--- config.mk ---
export PLATFORM = asap7
export DESIGN_NAME = id_issue_scoreboard
export DESIGN_NICKNAME = d
export VERILOG_FILES = /design/src/rtl/id_issue_scoreboard.sv
export SDC_FILE = /design/constraint.sdc
export NUM_CORES = 1
export LEC_CHECK = 0
export ABC_AREA = 1
export BUFFER_PORTS_ARGS = -buffer_cell BUFx2_ASAP7_75t_R
export CAP_MARGIN = 20
export CORE_MARGIN = 0.5
export CORE_UTILIZATION = 59
export CORNER = WC
export CTS_CLUSTER_DIAMETER = 5
export DETAILED_ROUTE_END_ITERATION = 6
export GPL_TIMING_DRIVEN = 0
export HOLD_SLACK_MARGIN = 8.0
export PLACE_DENSITY = 0.92
export SLEW_MARGIN = 5
export SYNTH_ARGS = -nofsm -noshare
export SYNTH_HDL_FRONTEND = slang
export SYNTH_SLANG_ARGS = --single-unit
--- constraint.sdc ---
# times in ps, capacitances in fF
create_clock -name clk -period 850 [get_ports clk]
set_input_delay 42.5 -clock clk [delete_from_list [all_inputs] [get_ports clk]]
set_output_delay 42.5 -clock clk [all_outputs]
set_load 1 [all_outputs]
--- src/rtl/id_issue_scoreboard.sv ---
`default_nettype none
// ============================================================================
// Module   : id_issue_scoreboard
// Purpose  : Decode/issue controller between fetch and EX. It holds one
//            fetched instruction, decodes it, and tracks in-flight register
//            writes in a per-GPR pending scoreboard. A held instruction is
//            issued only when none of its sources or its destination have a
//            write outstanding (RAW/WAW hazard check). Write-back clears
//            pending bits.
//
// Ports    : clk            - system clock, all state on rising edge
//            rst_n          - asynchronous active-low reset
//            if_valid       - fetch presents if_instr
//            if_instr[31:0] - [31:26]op [25:21]rs [20:16]rt [15:11]rd [15:0]imm
//            if_ready       - instruction accepted this cycle when if_valid
//            flush          - discard held instruction (branch redirect)
//            ex_valid       - issued instruction valid toward EX
//            ex_ready       - EX accepts this cycle
//            ex_rs, ex_rt   - source register address fields
//            ex_dest        - destination register address
//            ex_alu_control - 0001 R-type, 0010 addi, 0000 jump
//            ex_reg_write   - instruction writes ex_dest
//            ex_imm         - immediate (0 for R-type and jump)
//            wb_valid       - write-back completes this cycle
//            wb_addr        - register being written back
//            illegal_instr  - one-cycle pulse: unknown opcode dropped
//            stall_cycles   - saturating count of hazard-stall cycles
//
// Revision : 1.0 - initial release
// ============================================================================
module id_issue_scoreboard #(
  parameter int NUM_REGS    = 32,
  parameter int STALL_CNT_W = 16
) (
  input  logic                   clk,
  input  logic                   rst_n,
  input  logic                   if_valid,
  input  logic [31:0]            if_instr,
  output logic                   if_ready,
  input  logic                   flush,
  output logic                   ex_valid,
  input  logic                   ex_ready,
  output logic [4:0]             ex_rs,
  output logic [4:0]             ex_rt,
  output logic [4:0]             ex_dest,
  output logic [3:0]             ex_alu_control,
  output logic                   ex_reg_write,
  output logic [15:0]            ex_imm,
  input  logic                   wb_valid,
  input  logic [4:0]             wb_addr,
  output logic                   illegal_instr,
  output logic [STALL_CNT_W-1:0] stall_cycles
);

  // --------------------------------------------------------------------------
  // Constants
  // --------------------------------------------------------------------------
  localparam logic [5:0] OP_RTYPE = 6'b000000;
  localparam logic [5:0] OP_ADDI  = 6'b000001;
  localparam logic [5:0] OP_JUMP  = 6'b000010;

  localparam logic [3:0] ALU_RTYPE = 4'b0001;
  localparam logic [3:0] ALU_ADDI  = 4'b0010;
  localparam logic [3:0] ALU_JUMP  = 4'b0000;

  localparam logic [0:0] S_EMPTY = 1'b0;
  localparam logic [0:0] S_HELD  = 1'b1;

  localparam logic [STALL_CNT_W-1:0] STALL_ONE = {{(STALL_CNT_W-1){1'b0}}, 1'b1};

  // --------------------------------------------------------------------------
  // Hold register
  // --------------------------------------------------------------------------
  logic [0:0]  r_state;
  logic [4:0]  r_rs;
  logic [4:0]  r_rt;
  logic [4:0]  r_dest;
  logic [3:0]  r_alu;
  logic        r_reg_write;
  logic [15:0] r_imm;
  logic        r_use_rs;
  logic        r_use_rt;

  // --------------------------------------------------------------------------
  // Decode of the incoming instruction (used only on capture)
  // --------------------------------------------------------------------------
  logic [5:0]  w_op;
  logic        w_dec_legal;
  logic        w_dec_use_rs;
  logic        w_dec_use_rt;
  logic [4:0]  w_dec_dest;
  logic [3:0]  w_dec_alu;
  logic        w_dec_reg_write;
  logic [15:0] w_dec_imm;

  assign w_op = if_instr[31:26];

  always_comb begin
    w_dec_legal     = 1'b0;
    w_dec_use_rs    = 1'b0;
    w_dec_use_rt    = 1'b0;
    w_dec_dest      = 5'd0;
    w_dec_alu       = ALU_JUMP;
    w_dec_reg_write = 1'b0;
    w_dec_imm       = 16'd0;
    case (w_op)
      OP_RTYPE: begin
        w_dec_legal     = 1'b1;
        w_dec_use_rs    = 1'b1;
        w_dec_use_rt    = 1'b1;
        w_dec_dest      = if_instr[15:11];
        w_dec_alu       = ALU_RTYPE;
        w_dec_reg_write = 1'b1;
      end
      OP_ADDI: begin
        // For addi the rt field names the destination, not a source.
        w_dec_legal     = 1'b1;
        w_dec_use_rs    = 1'b1;
        w_dec_dest      = if_instr[20:16];
        w_dec_alu       = ALU_ADDI;
        w_dec_reg_write = 1'b1;
        w_dec_imm       = if_instr[15:0];
      end
      OP_JUMP: begin
        w_dec_legal     = 1'b1;
        w_dec_alu       = ALU_JUMP;
      end
      default: begin
        w_dec_legal     = 1'b0;
      end
    endcase
  end

  // --------------------------------------------------------------------------
  // Scoreboard: one pending bit per GPR. The vector is always 32 wide so a
  // 5-bit address can index it directly; untracked entries (r0 and anything
  // beyond NUM_REGS) read as constant zero.
  // --------------------------------------------------------------------------
  logic [31:0] w_pending;
  logic [31:0] w_set_vec;
  logic [31:0] w_clr_vec;

  logic w_held;
  logic w_hazard;
  logic w_issue;
  logic w_accept;

  assign w_held = (r_state == S_HELD);

  // Hazard looks only at the registered scoreboard, so a write-back clear
  // lifts a stall on the following cycle, never combinationally.
  assign w_hazard = (r_use_rs    && w_pending[r_rs])
                 || (r_use_rt    && w_pending[r_rt])
                 || (r_reg_write && w_pending[r_dest]);

  assign ex_valid = w_held && !w_hazard && !flush;
  assign w_issue  = ex_valid && ex_ready;

  // A new instruction may enter when the hold register is empty or is being
  // vacated by an issue this very cycle; rst_n gating keeps it low in reset.
  assign if_ready = rst_n && !flush && (!w_held || w_issue);
  assign w_accept = if_valid && if_ready;

  always_comb begin
    w_set_vec = 32'd0;
    w_clr_vec = 32'd0;
    if (w_issue && r_reg_write && (r_dest != 5'd0)) begin
      w_set_vec = 32'd1 << r_dest;
    end
    if (wb_valid && (wb_addr != 5'd0)) begin
      w_clr_vec = 32'd1 << wb_addr;
    end
  end

  for (genvar i = 0; i < 32; i++) begin : g_sb
    if ((i == 0) || (i >= NUM_REGS)) begin : g_untracked
      assign w_pending[i] = 1'b0;
    end else begin : g_tracked
      logic r_pend;
      // Set has priority so a same-cycle issue and write-back of one
      // register leaves the new write outstanding.
      always_ff @(posedge clk or negedge rst_n) begin
        if (!rst_n) begin
          r_pend <= 1'b0;
        end else if (w_set_vec[i]) begin
          r_pend <= 1'b1;
        end else if (w_clr_vec[i]) begin
          r_pend <= 1'b0;
        end
      end
      assign w_pending[i] = r_pend;
    end
  end

  // --------------------------------------------------------------------------
  // Hold-register state machine
  // --------------------------------------------------------------------------
  always_ff @(posedge clk or negedge rst_n) begin
    if (!rst_n) begin
      r_state     <= S_EMPTY;
      r_rs        <= 5'd0;
      r_rt        <= 5'd0;
      r_dest      <= 5'd0;
      r_alu       <= 4'd0;
      r_reg_write <= 1'b0;
      r_imm       <= 16'd0;
      r_use_rs    <= 1'b0;
      r_use_rt    <= 1'b0;
    end else begin
      if (flush) begin
        // Scoreboard is untouched: already-issued writes still return.
        r_state <= S_EMPTY;
      end else if (w_accept && w_dec_legal) begin
        r_state     <= S_HELD;
        r_rs        <= if_instr[25:21];
        r_rt        <= if_instr[20:16];
        r_dest      <= w_dec_dest;
        r_alu       <= w_dec_alu;
        r_reg_write <= w_dec_reg_write;
        r_imm       <= w_dec_imm;
        r_use_rs    <= w_dec_use_rs;
        r_use_rt    <= w_dec_use_rt;
      end else if (w_issue) begin
        // Covers both plain issue and issue alongside an illegal capture.
        r_state <= S_EMPTY;
      end
    end
  end

  // --------------------------------------------------------------------------
  // Illegal-opcode pulse and hazard-stall counter
  // --------------------------------------------------------------------------
  always_ff @(posedge clk or negedge rst_n) begin
    if (!rst_n) begin
      illegal_instr <= 1'b0;
    end else begin
      illegal_instr <= w_accept && !w_dec_legal;
    end
  end

  always_ff @(posedge clk or negedge rst_n) begin
    if (!rst_n) begin
      stall_cycles <= '0;
    end else if (w_held && w_hazard && !flush && !(&stall_cycles)) begin
      stall_cycles <= stall_cycles + STALL_ONE;
    end
  end

  // --------------------------------------------------------------------------
  // EX-side fields come straight from the hold register, so they are stable
  // for as long as the instruction waits for ex_ready.
  // --------------------------------------------------------------------------
  assign ex_rs          = r_rs;
  assign ex_rt          = r_rt;
  assign ex_dest        = r_dest;
  assign ex_alu_control = r_alu;
  assign ex_reg_write   = r_reg_write;
  assign ex_imm         = r_imm;

endmodule

`default_nettype wire

==> flow_summary.json, run 1 <==
{
  "grt_util_m4": 0.0275,
  "critPathMaxFanout": 10,
  "cp-start-kind": "flip-flop",
  "drive_above_1_share": 0.260,
  "area_growth_pct": 21.3,
  "cts_resized": 0,
  "fmax_ghz": 1.40,
  "use_m2": 0.337,
  "post-route-util": 0.729,
  "synthFlopType": "DFFASRHQNx1",
  "slew_headroom": 0.397,
  "synth_cell_types": 32,
  "clockRootBuffer": "BUFx4",
  "power.total_uw": 266,
  "die_w_um": 13.6,
  "hold_path.class": "in2async",
  "endpoint_kind": "output port",
  "leakage_nw": 1250,
  "hold_violations": 0,
  "synth_top_area_cell": "DFFASRHQNx1",
  "antennaDiodeCount": 0,
  "worst-endpoint-required_ps": 808,
  "clk_pin_slew_ps": 41,
  "wl_mm": 2.28,
  "grt_max_degree": 31,
  "rsz0062_at_grt": "false",
  "rr_worst_depth": 17,
  "yosysWarnings": 1,
  "r2r_setup_slack_ps": 140,
  "critical_path_arrival_ps": 671,
  "start_util": 0.601,
  "hold_slack_ps": 16.5,
  "cap_violations": 0,
  "synth_comb_area_leader": "compound AO/OA/AOI/OAI gates",
  "crit_family": "compound AO/OA/AOI/OAI gates",
  "r2r_start": "ex_dest[0]$_DFFE_PN0P_",
  "grt_use_total": 0.156,
  "nNetsFinal": 1038,
  "post-synth-top-count-cell": "OAI21x1",
  "synth-adder-area-share": 0,
  "crit_buf_inv": 4,
  "synth-simple-area-share": 0.188,
  "grt.m3_usage": 0.346,
  "place_hpwl_mm": 1.57,
  "slew_violations": 0,
  "drc": 0,
  "dr_wl_m3_mm": 1.23,
  "dpl-instance-area_sq_um": 107,
  "criticalPathCategory": "reg2out",
  "vdd_drop_max_mv": 0.918,
  "clk_latency_ps": 97,
  "outcome": "finished, final reports clean",
  "wl_per_cell_um": 2.09,
  "via_count": 7676,
  "netlist_instances": 746,
  "fp.coreArea_sq_um": 156,
  "ant_nets": 0,
  "grt_pass1_vias": 7100,
  "gp_congestion": 0.614,
  "cp_common_cell": "AOI21x1",
  "avgSynthCellArea_sq_um": 0.125,
  "reg2reg_to": "r_state$_DFFE_PN0P_",
  "grt_pass1_wl_mm": 3.55,
  "dr_wl_m4_um": 262,
  "dieHeight_um": 13.6,
  "synth-seq-cells": 83,
  "final.setup.tns_ps": 0,
  "dp.cells": 1017,
  "grt-ovfl-total": 0,
  "synth-seq-area-share": 0.336,
  "dieArea_sq_um": 185,
  "via_per_inst": 7.04,
  "fin_skew_ps": 8.47,
  "clockBufferDepth": 2,
  "async_flop_share": 1.00,
  "synth_compound_area_frac": 0.326,
  "clock_sinks": 83,
  "io_pins": 98,
  "worstPathCellList": "BUFx12f -> INVx8 -> NAND2x2 -> NOR2x1 -> INVx1 -> AOI21x1 -> OAI21x1 -> AOI21x1 -> NOR2x1 -> NAND2x1 -> AOI21x1 -> NAND3x1 -> AOI21x1 -> BUFx2",
  "rows": 46,
  "slowest_delay_ps": 104,
  "fin_ws_ps": 136,
  "power.density_mw_per_mm2": 2340,
  "synthTopCellsByArea": "DFFASRHQNx1 (34%), OAI21x1 (19%), AOI21x1 (7.9%), INVx1 (7.0%), NOR2x1 (5.8%)",
  "worst_slew_pin_slew_ps": 193,
  "busiest_layer": "M3",
  "fin_crit_ps": 714,
  "htree_levels": 3,
  "final_area_sq_um": 114,
  "drtIter0Drc": 163,
  "dr.pass1.iters": 4,
  "synth_top_cells_by_count": "OAI21x1 (153), INVx1 (150), DFFASRHQNx1 (83)",
  "cts_tree": "done",
  "setup_violations": 0,
  "wl_m2_um": 680,
  "place_ws_ps": 168,
  "crit_path_top_delay_cell": "DFFASRHQNx1",
  "fin_cells": 1091,
  "cts_buffers": 9,
  "syn-cell-area_sq_um": 93.6,
  "fin_crit_sh": 0.840,
  "synth.top_cell.area_share": 0.336,
  "io_buffers": 94,
  "synthXorXnorAreaFrac": 0.0120
}
==> flip-flops by register name (all words and copies together), names as in the netlist <==
signal and flops:
g_sb.g_tracked.r_pend 31, r_state 1, ex_rs 5, ex_imm 16
ex_reg_write 1, ex_alu_control 2, ex_dest 5, ex_rt 5
stall_cycles 16, illegal_instr 1
==> timing repair <==
action | 4_1_cts | 5_1_grt
setup buffers | 0 | 0
hold endpoints to repair | 64 | 0
hold buffers | 59 | 0
==> layout make-up <==
type / count / area (sq um)
tap: 92 / 2.68
clock buffer: 13 / 1.60
sequential: 83 / 31.5
fill: 667 / 42.1
multi-input combinational: 457 / 49.2
inverter: 161 / 7.51
clock inverter: 2 / 0.190
timing repair buffer: 155 / 11.8
buffer: 43 / 5.34
tie: 85 / 3.72
==> worst max path at each step <==
stage	cells after the start	endpoint	slack, ps	startpoint
after CTS	14	if_ready	156	ex_dest[0]$_DFFE_PN0P_
after detailed placement	16	ex_imm[3]$_DFFE_PN0P_	168	ex_dest[0]$_DFFE_PN0P_
after global placement	16	ex_dest[4]$_DFFE_PN0P_	181	ex_dest[0]$_DFFE_PN0P_
after floorplan	16	ex_dest[4]$_DFFE_PN0P_	238	ex_dest[0]$_DFFE_PN0P_
final	14	if_ready	136	ex_dest[0]$_DFFE_PN0P_
after global routing	14	if_ready	114	ex_dest[0]$_DFFE_PN0P_
==> cells in the final DEF (no fill, tap or decap), types with 2 or more instances in the layout <==
master,instances
OR3x1,18
AND5x1,10
NOR2x1,62
BUFx10,3
INVx8,2
OAI21x1,153
XOR2x2,7
INVx3,3
NAND3x2,2
BUFx2,177
TIEHIx1,83
NAND3x1,5
DFFASRHQNx1,83
TIELOx1,2
AOI22x1,6
AND4x1,7
BUFx6f,5
BUFx3,3
OA21x2,8
BUFx16f,2
INVx2,4
BUFx12f,9
AND3x1,7
NAND2x1,50
AO21x1,38
BUFx4f,2
INVx1,150
INVx5,3
AND2x2,7
AOI21x1,63
NAND2x2,11
BUFx4,10
==> cell families (layout without fill, tap and decap cells) <==
kind of cell	after synthesis	count (layout)
flops	83	83
simple gates	180	180
xor+xnor	7	7
compound gates	270	270
other cells	2	85
buf+inv	204	374
==> tightest hold or removal path, cell delays in order <==
cell     delay, ps
BUFx2           19
BUFx2           22
BUFx4           35
BUFx16f         36
==> power breakdown <==
group / internal, mW / switching [mW]
Combinational: 0.0445 / 0.0632
Sequential: 0.0804 / 0.0159
Clock: 0.0284 / 0.0319
Total: 0.153 / 0.111
==> routing by layer <==
metal / vias up / part of all wire
M1: 2803 / -
M2: 4096 / 0.30
M3: 665 / 0.54
M4: 110 / 0.11
M5: 2 / 0.045
M6: 0 / 0.0013
M7: - / 0
Note: power is estimated with default switching activity, not from simulation.
==> run 2, diff against run 1 <==
==> constraint.sdc (replaced) <==
# times in ps, capacitances in fF
create_clock -name clk -period 730 [get_ports clk]
set_input_delay 36.5 -clock clk [delete_from_list [all_inputs] [get_ports clk]]
set_output_delay 36.5 -clock clk [all_outputs]
set_load 1 [all_outputs]
==> flow_summary.json, run 2 (synthesis results as in run 1) <==
{
  "fp.coreArea_sq_um": 156,
  "clockBufferDepth": 2,
  "vdd_drop_max_mv": 1.07,
  "criticalPathCategory": "reg2reg",
  "grt_use_total": 0.159,
  "layout_common_cells": "BUFx2 (179), OAI21x1 (153), INVx1 (150)",
  "grt_pass1_vias": 7134,
  "cts-hold-fix-buffers": 60,
  "cap_violations": 0,
  "grt_max_degree": 31,
  "p_int_uw": 179,
  "fillCellCount": 679,
  "critical_path_arrival_ps": 775,
  "final_area_sq_um": 114,
  "place_hpwl_mm": 1.57,
  "fin_crit_ps": 712,
  "power.density_mw_per_mm2": 2730,
  "wl_m2_um": 678,
  "rsz0062_at_grt": "false",
  "cts_tree": "done",
  "dpl-instance-area_sq_um": 107,
  "slew_headroom": 0.393,
  "switching_share": 0.420,
  "cts_setup_buffers": 0,
  "grt_pass1_wl_mm": 3.58,
  "nNetsFinal": 1040,
  "dieArea_sq_um": 185,
  "slew_violations": 0,
  "wl_per_cell_um": 2.13,
  "fmax_ghz": 1.40,
  "dr_wl_m3_mm": 1.26,
  "dr.pass1.iters": 4,
  "fin_crit_sh": 0.975,
  "wl_mm": 2.33,
  "antennaDiodeCount": 0,
  "grt-ovfl-total": 0,
  "worst_slew_pin_slew_ps": 194,
  "clock_sinks": 83,
  "fin_skew_ps": 10.1,
  "clk_pin_slew_ps": 44,
  "power.total_uw": 310,
  "largest_register": "g_sb.g_tracked.r_pend",
  "seqPwrFrac": 0.362,
  "hold_violations": 0,
  "die_w_um": 13.6,
  "outcome": "finished, final reports clean",
  "power_frac_comb": 0.410,
  "endpoint_kind": "flip-flop",
  "rows": 46,
  "hold_path.class": "in2reg",
  "io_buffers": 94,
  "hold_slack_ps": 12.3,
  "gp_congestion": 0.614,
  "cts_buffers": 9,
  "largest_reg_flops": 31,
  "final.setup.tns_ps": 0,
  "drive_above_1_share": 0.262,
  "worst-endpoint-required_ps": 794,
  "htree_levels": 3,
  "place_ws_ps": 48.1,
  "clockRootBuffer": "BUFx4",
  "drc": 0,
  "dr_wl_m4_um": 286,
  "ant_nets": 0,
  "cts_resized": 0,
  "area_growth_pct": 21.5,
  "start_util": 0.601,
  "via_count": 7810,
  "p_sw_uw": 130,
  "drtIter0Drc": 196,
  "critPathMaxFanout": 10,
  "cp-start-kind": "flip-flop",
  "clkPwrFrac": 0.228,
  "leakage_nw": 1250,
  "via_per_inst": 7.15,
  "setup_violations": 0,
  "io_pins": 98,
  "dieHeight_um": 13.6,
  "fin_ws_ps": 18.2,
  "final_common_cell": "BUFx2",
  "clk_latency_ps": 99
}
run 2: layer usage:
metal  track usage  part of all wire  vias up
M7               0                 0        -
M2           0.346              0.29     4175
M4          0.0240              0.12      111
M6               0                 0        0
M1               -                 -     2808
M3           0.350              0.54      716
M5          0.0472             0.044        0
run 2: path summary, 6_finish.rpt:
kind	from	endpoint	slack (ps)	cells past startpoint
max reg2reg	ex_rt[0]$_DFFE_PN0P_	ex_rt[2]$_DFFE_PN0P_	18	16
max	ex_rt[0]$_DFFE_PN0P_	ex_rt[2]$_DFFE_PN0P_	18	16
min reg2reg	stall_cycles[10]$_DFFE_PN0P_	stall_cycles[10]$_DFFE_PN0P_	86	1
min in group asynchronous	rst_n	ex_rt[0]$_DFFE_PN0P_	28	5
max in group asynchronous	rst_n	g_sb[29].g_tracked.r_pend$_DFFE_PN0P_	601	5
min	if_instr[0]	ex_imm[0]$_DFFE_PN0P_	12	5
run 2: critical path, stage by stage (launching register included):
cell and delay [ps]:
DFFASRHQNx1 103, BUFx4f 50, INVx5 29, BUFx12f 36
NOR2x1 18, OAI21x1 16, AO21x1 42, AOI21x1 21
OAI21x1 22, AOI21x1 31, INVx1 24, NAND3x1 32
OAI21x1 31, NAND3x1 75, BUFx2 87, OAI21x1 31
OAI21x1 21
run 2: metrics by stage:
step	utilization	std cells
6_report	0.730	1093
5_1_grt	0.730	1093
4_1_cts	0.730	1092
3_5_place_dp	0.690	1017
3_3_place_gp	0.686	1015
2_1_floorplan	-	829
run 2: cell type report:
cell class | instances | area [sq um] | area share
Tap cell | 92 | 2.68 | 0.0236
Tie cell | 85 | 3.72 | 0.0327
Buffer | 43 | 5.34 | 0.0470
Multi-Input combinational cell | 457 | 49.2 | 0.433
Timing Repair Buffer | 157 | 12.0 | 0.105
Inverter | 161 | 7.51 | 0.0661
Clock buffer | 13 | 1.60 | 0.0141
Clock inverter | 2 | 0.190 | 0.00167
Sequential cell | 83 | 31.5 | 0.277
run 2: power by group through the flow:
stage | Clock, mW | Combinational (mW) | Sequential, mW
after floorplan | 0 | 0.101 | 0.108
after CTS | 0.0690 | 0.124 | 0.111
after global routing | 0.0739 | 0.133 | 0.112
after detailed placement | 0 | 0.120 | 0.114
after global placement | 0 | 0.117 | 0.114
final | 0.0709 | 0.127 | 0.112
==> run 3, diff against run 2 <==
--- a/config.mk
+++ b/config.mk
@@ -15,7 +15,7 @@
 export DETAILED_ROUTE_END_ITERATION = 6
 export GPL_TIMING_DRIVEN = 0
 export HOLD_SLACK_MARGIN = 8.0
-export PLACE_DENSITY = 0.92
+export PLACE_DENSITY = 0.84
 export SLEW_MARGIN = 5
 export SYNTH_ARGS = -nofsm -noshare
 export SYNTH_HDL_FRONTEND = slang
==> flow_summary.json, run 3 (synthesis results as in run 1) <==
{
  "layout_common_cells": "BUFx2 (179), OAI21x1 (153), INVx1 (150)",
  "drive_above_1_share": 0.262,
  "worst-endpoint-required_ps": 793,
  "fp.coreArea_sq_um": 156,
  "largest_register": "g_sb.g_tracked.r_pend",
  "worst_slew_pin_slew_ps": 139,
  "hold_start": "wb_addr[4]",
  "dr.pass1.iters": 4,
  "critPathMaxFanout": 10,
  "antennaDiodeCount": 0,
  "clock_sinks": 83,
  "start_util": 0.601,
  "reg2reg_to": "ex_dest[4]$_DFFE_PN0P_",
  "rr_worst_depth": 16,
  "gp_congestion": 0.596,
  "r2r_setup_slack_ps": 31,
  "crit_path_start": "ex_dest[0]$_DFFE_PN0P_",
  "cts_resized": 0,
  "worstPathCellList": "BUFx12f -> BUFx6f -> NOR2x1 -> INVx1 -> AOI21x1 -> OAI21x1 -> AOI21x1 -> OAI21x1 -> NAND2x1 -> OAI21x1 -> NAND3x1 -> OAI21x1 -> NAND3x1 -> BUFx2 -> OAI21x1 -> OAI21x1",
  "switching_share": 0.420,
  "fin_skew_ps": 7.66,
  "largest_reg_flops": 31,
  "clk_pin_slew_ps": 40,
  "final_common_cell": "BUFx2",
  "grt_max_degree": 37,
  "rsz0062_at_grt": "false",
  "slew_headroom": 0.565,
  "grt-ovfl-total": 0,
  "clkPwrFrac": 0.215,
  "clk_latency_ps": 97,
  "drc": 0,
  "clockRootBuffer": "BUFx4",
  "crit_family": "buffers and inverters",
  "hold_depth": 4,
  "via_count": 7568,
  "nNetsFinal": 1039,
  "drtIter0Drc": 173,
  "criticalPathCategory": "reg2reg",
  "io_buffers": 94,
  "fin_crit_ps": 699,
  "cp-start-kind": "flip-flop",
  "holdPathEnd": "g_sb[29].g_tracked.r_pend$_DFFE_PN0P_",
  "grt_pass1_wl_mm": 3.36,
  "die_w_um": 13.6,
  "p_int_uw": 175,
  "slew_violations": 0,
  "vdd_drop_max_mv": 0.937,
  "area_growth_pct": 21.3,
  "final.setup.tns_ps": 0,
  "rows": 46,
  "seqPwrFrac": 0.370,
  "power_frac_comb": 0.415,
  "crit_buf_inv": 4,
  "fmax_ghz": 1.43,
  "dieHeight_um": 13.6,
  "leakage_nw": 1250,
  "p_sw_uw": 127,
  "via_per_inst": 6.92,
  "hold_slack_ps": 11.3,
  "htree_levels": 3,
  "endpoint_kind": "flip-flop",
  "place_hpwl_mm": 1.59,
  "wl_mm": 2.15,
  "setup_violations": 0,
  "io_pins": 98,
  "r2r_start": "ex_dest[0]$_DFFE_PN0P_",
  "power.density_mw_per_mm2": 2670,
  "cap_violations": 0,
  "grt_use_total": 0.148,
  "cts_buffers": 9,
  "outcome": "finished, final reports clean",
  "wl_per_cell_um": 1.97,
  "ant_nets": 0,
  "post-route-util": 0.729,
  "hold_path.class": "in2reg",
  "critical_path_arrival_ps": 762,
  "slowest_delay_ps": 110,
  "dieArea_sq_um": 185,
  "hold_violations": 0,
  "clockBufferDepth": 2,
  "fin_crit_sh": 0.957,
  "cp_common_cell": "OAI21x1",
  "grt_pass1_vias": 6849,
  "cts_tree": "done",
  "crit_path_top_delay_cell": "DFFASRHQNx1"
}
[run 3: metal layers]
metal | track usage | vias to the layer above | wire [um]
M2 | 0.353 | 4110 | 742
M5 | 0.0342 | 0 | 52
M3 | 0.305 | 568 | 1120
M7 | 0 | - | 0
M1 | - | 2805 | -
M6 | 0 | 0 | 0
M4 | 0.0308 | 85 | 237
[run 3: power by group through the flow]
stage	clock, mW	sequential (mW)	combinational (mW)
floorplan	0	0.108	0.101
global placement	0	0.114	0.118
detailed placement	0	0.114	0.120
CTS	0.0650	0.112	0.125
global route	0.0685	0.112	0.132
finish	0.0652	0.112	0.126
[run 3: how the worst max path moves through the flow]
stage               cells after the start  slack (ps)                     end
floorplan                              16         118  ex_dest[4]$_DFFE_PN0P_
global placement                       16          48  ex_dest[4]$_DFFE_PN0P_
detailed placement                     16          43  ex_dest[4]$_DFFE_PN0P_
CTS                                    16          39  ex_dest[4]$_DFFE_PN0P_
global route                           16           3  ex_dest[4]$_DFFE_PN0P_
finish                                 16          31  ex_dest[4]$_DFFE_PN0P_
[run 3: worst register-to-register path: stages (launching register included)]
cell and delay [ps]:
DFFASRHQNx1 110, BUFx12f 45, BUFx6f 42, NOR2x1 27, INVx1 21, AOI21x1 22
OAI21x1 21, AOI21x1 27, OAI21x1 21, NAND2x1 36, OAI21x1 24, NAND3x1 28
OAI21x1 29, NAND3x1 73, BUFx2 92, OAI21x1 30, OAI21x1 19
[run 3: timing repair]
item	CTS	global route
endpoints found under the hold margin	120	0
hold buffers	60	0
endpoints found under the setup margin	0	0
setup buffers	0	0
[run 3: cell type report]
cell class                 instances  area [sq um]
timing repair buffer             156          11.9
tap                               92          2.68
inverter                         161          7.51
sequential                        83          31.5
fill                             819          42.1
clock inverter                     3         0.248
buffer                            43          5.34
multi-input combinational        457          49.2
tie                               85          3.72
clock buffer                      13          1.44
[run 3: metrics by stage]
step	cells	setup WS, ps	power (mW)	cell area, sq um
after floorplan	829	118	0.208	97.2
after global placement	1015	48.2	0.232	107
after detailed placement	1017	43.1	0.234	107
after CTS	1093	39.1	0.301	113
after global routing	1093	2.85	0.313	113
final	1093	31.2	0.303	113
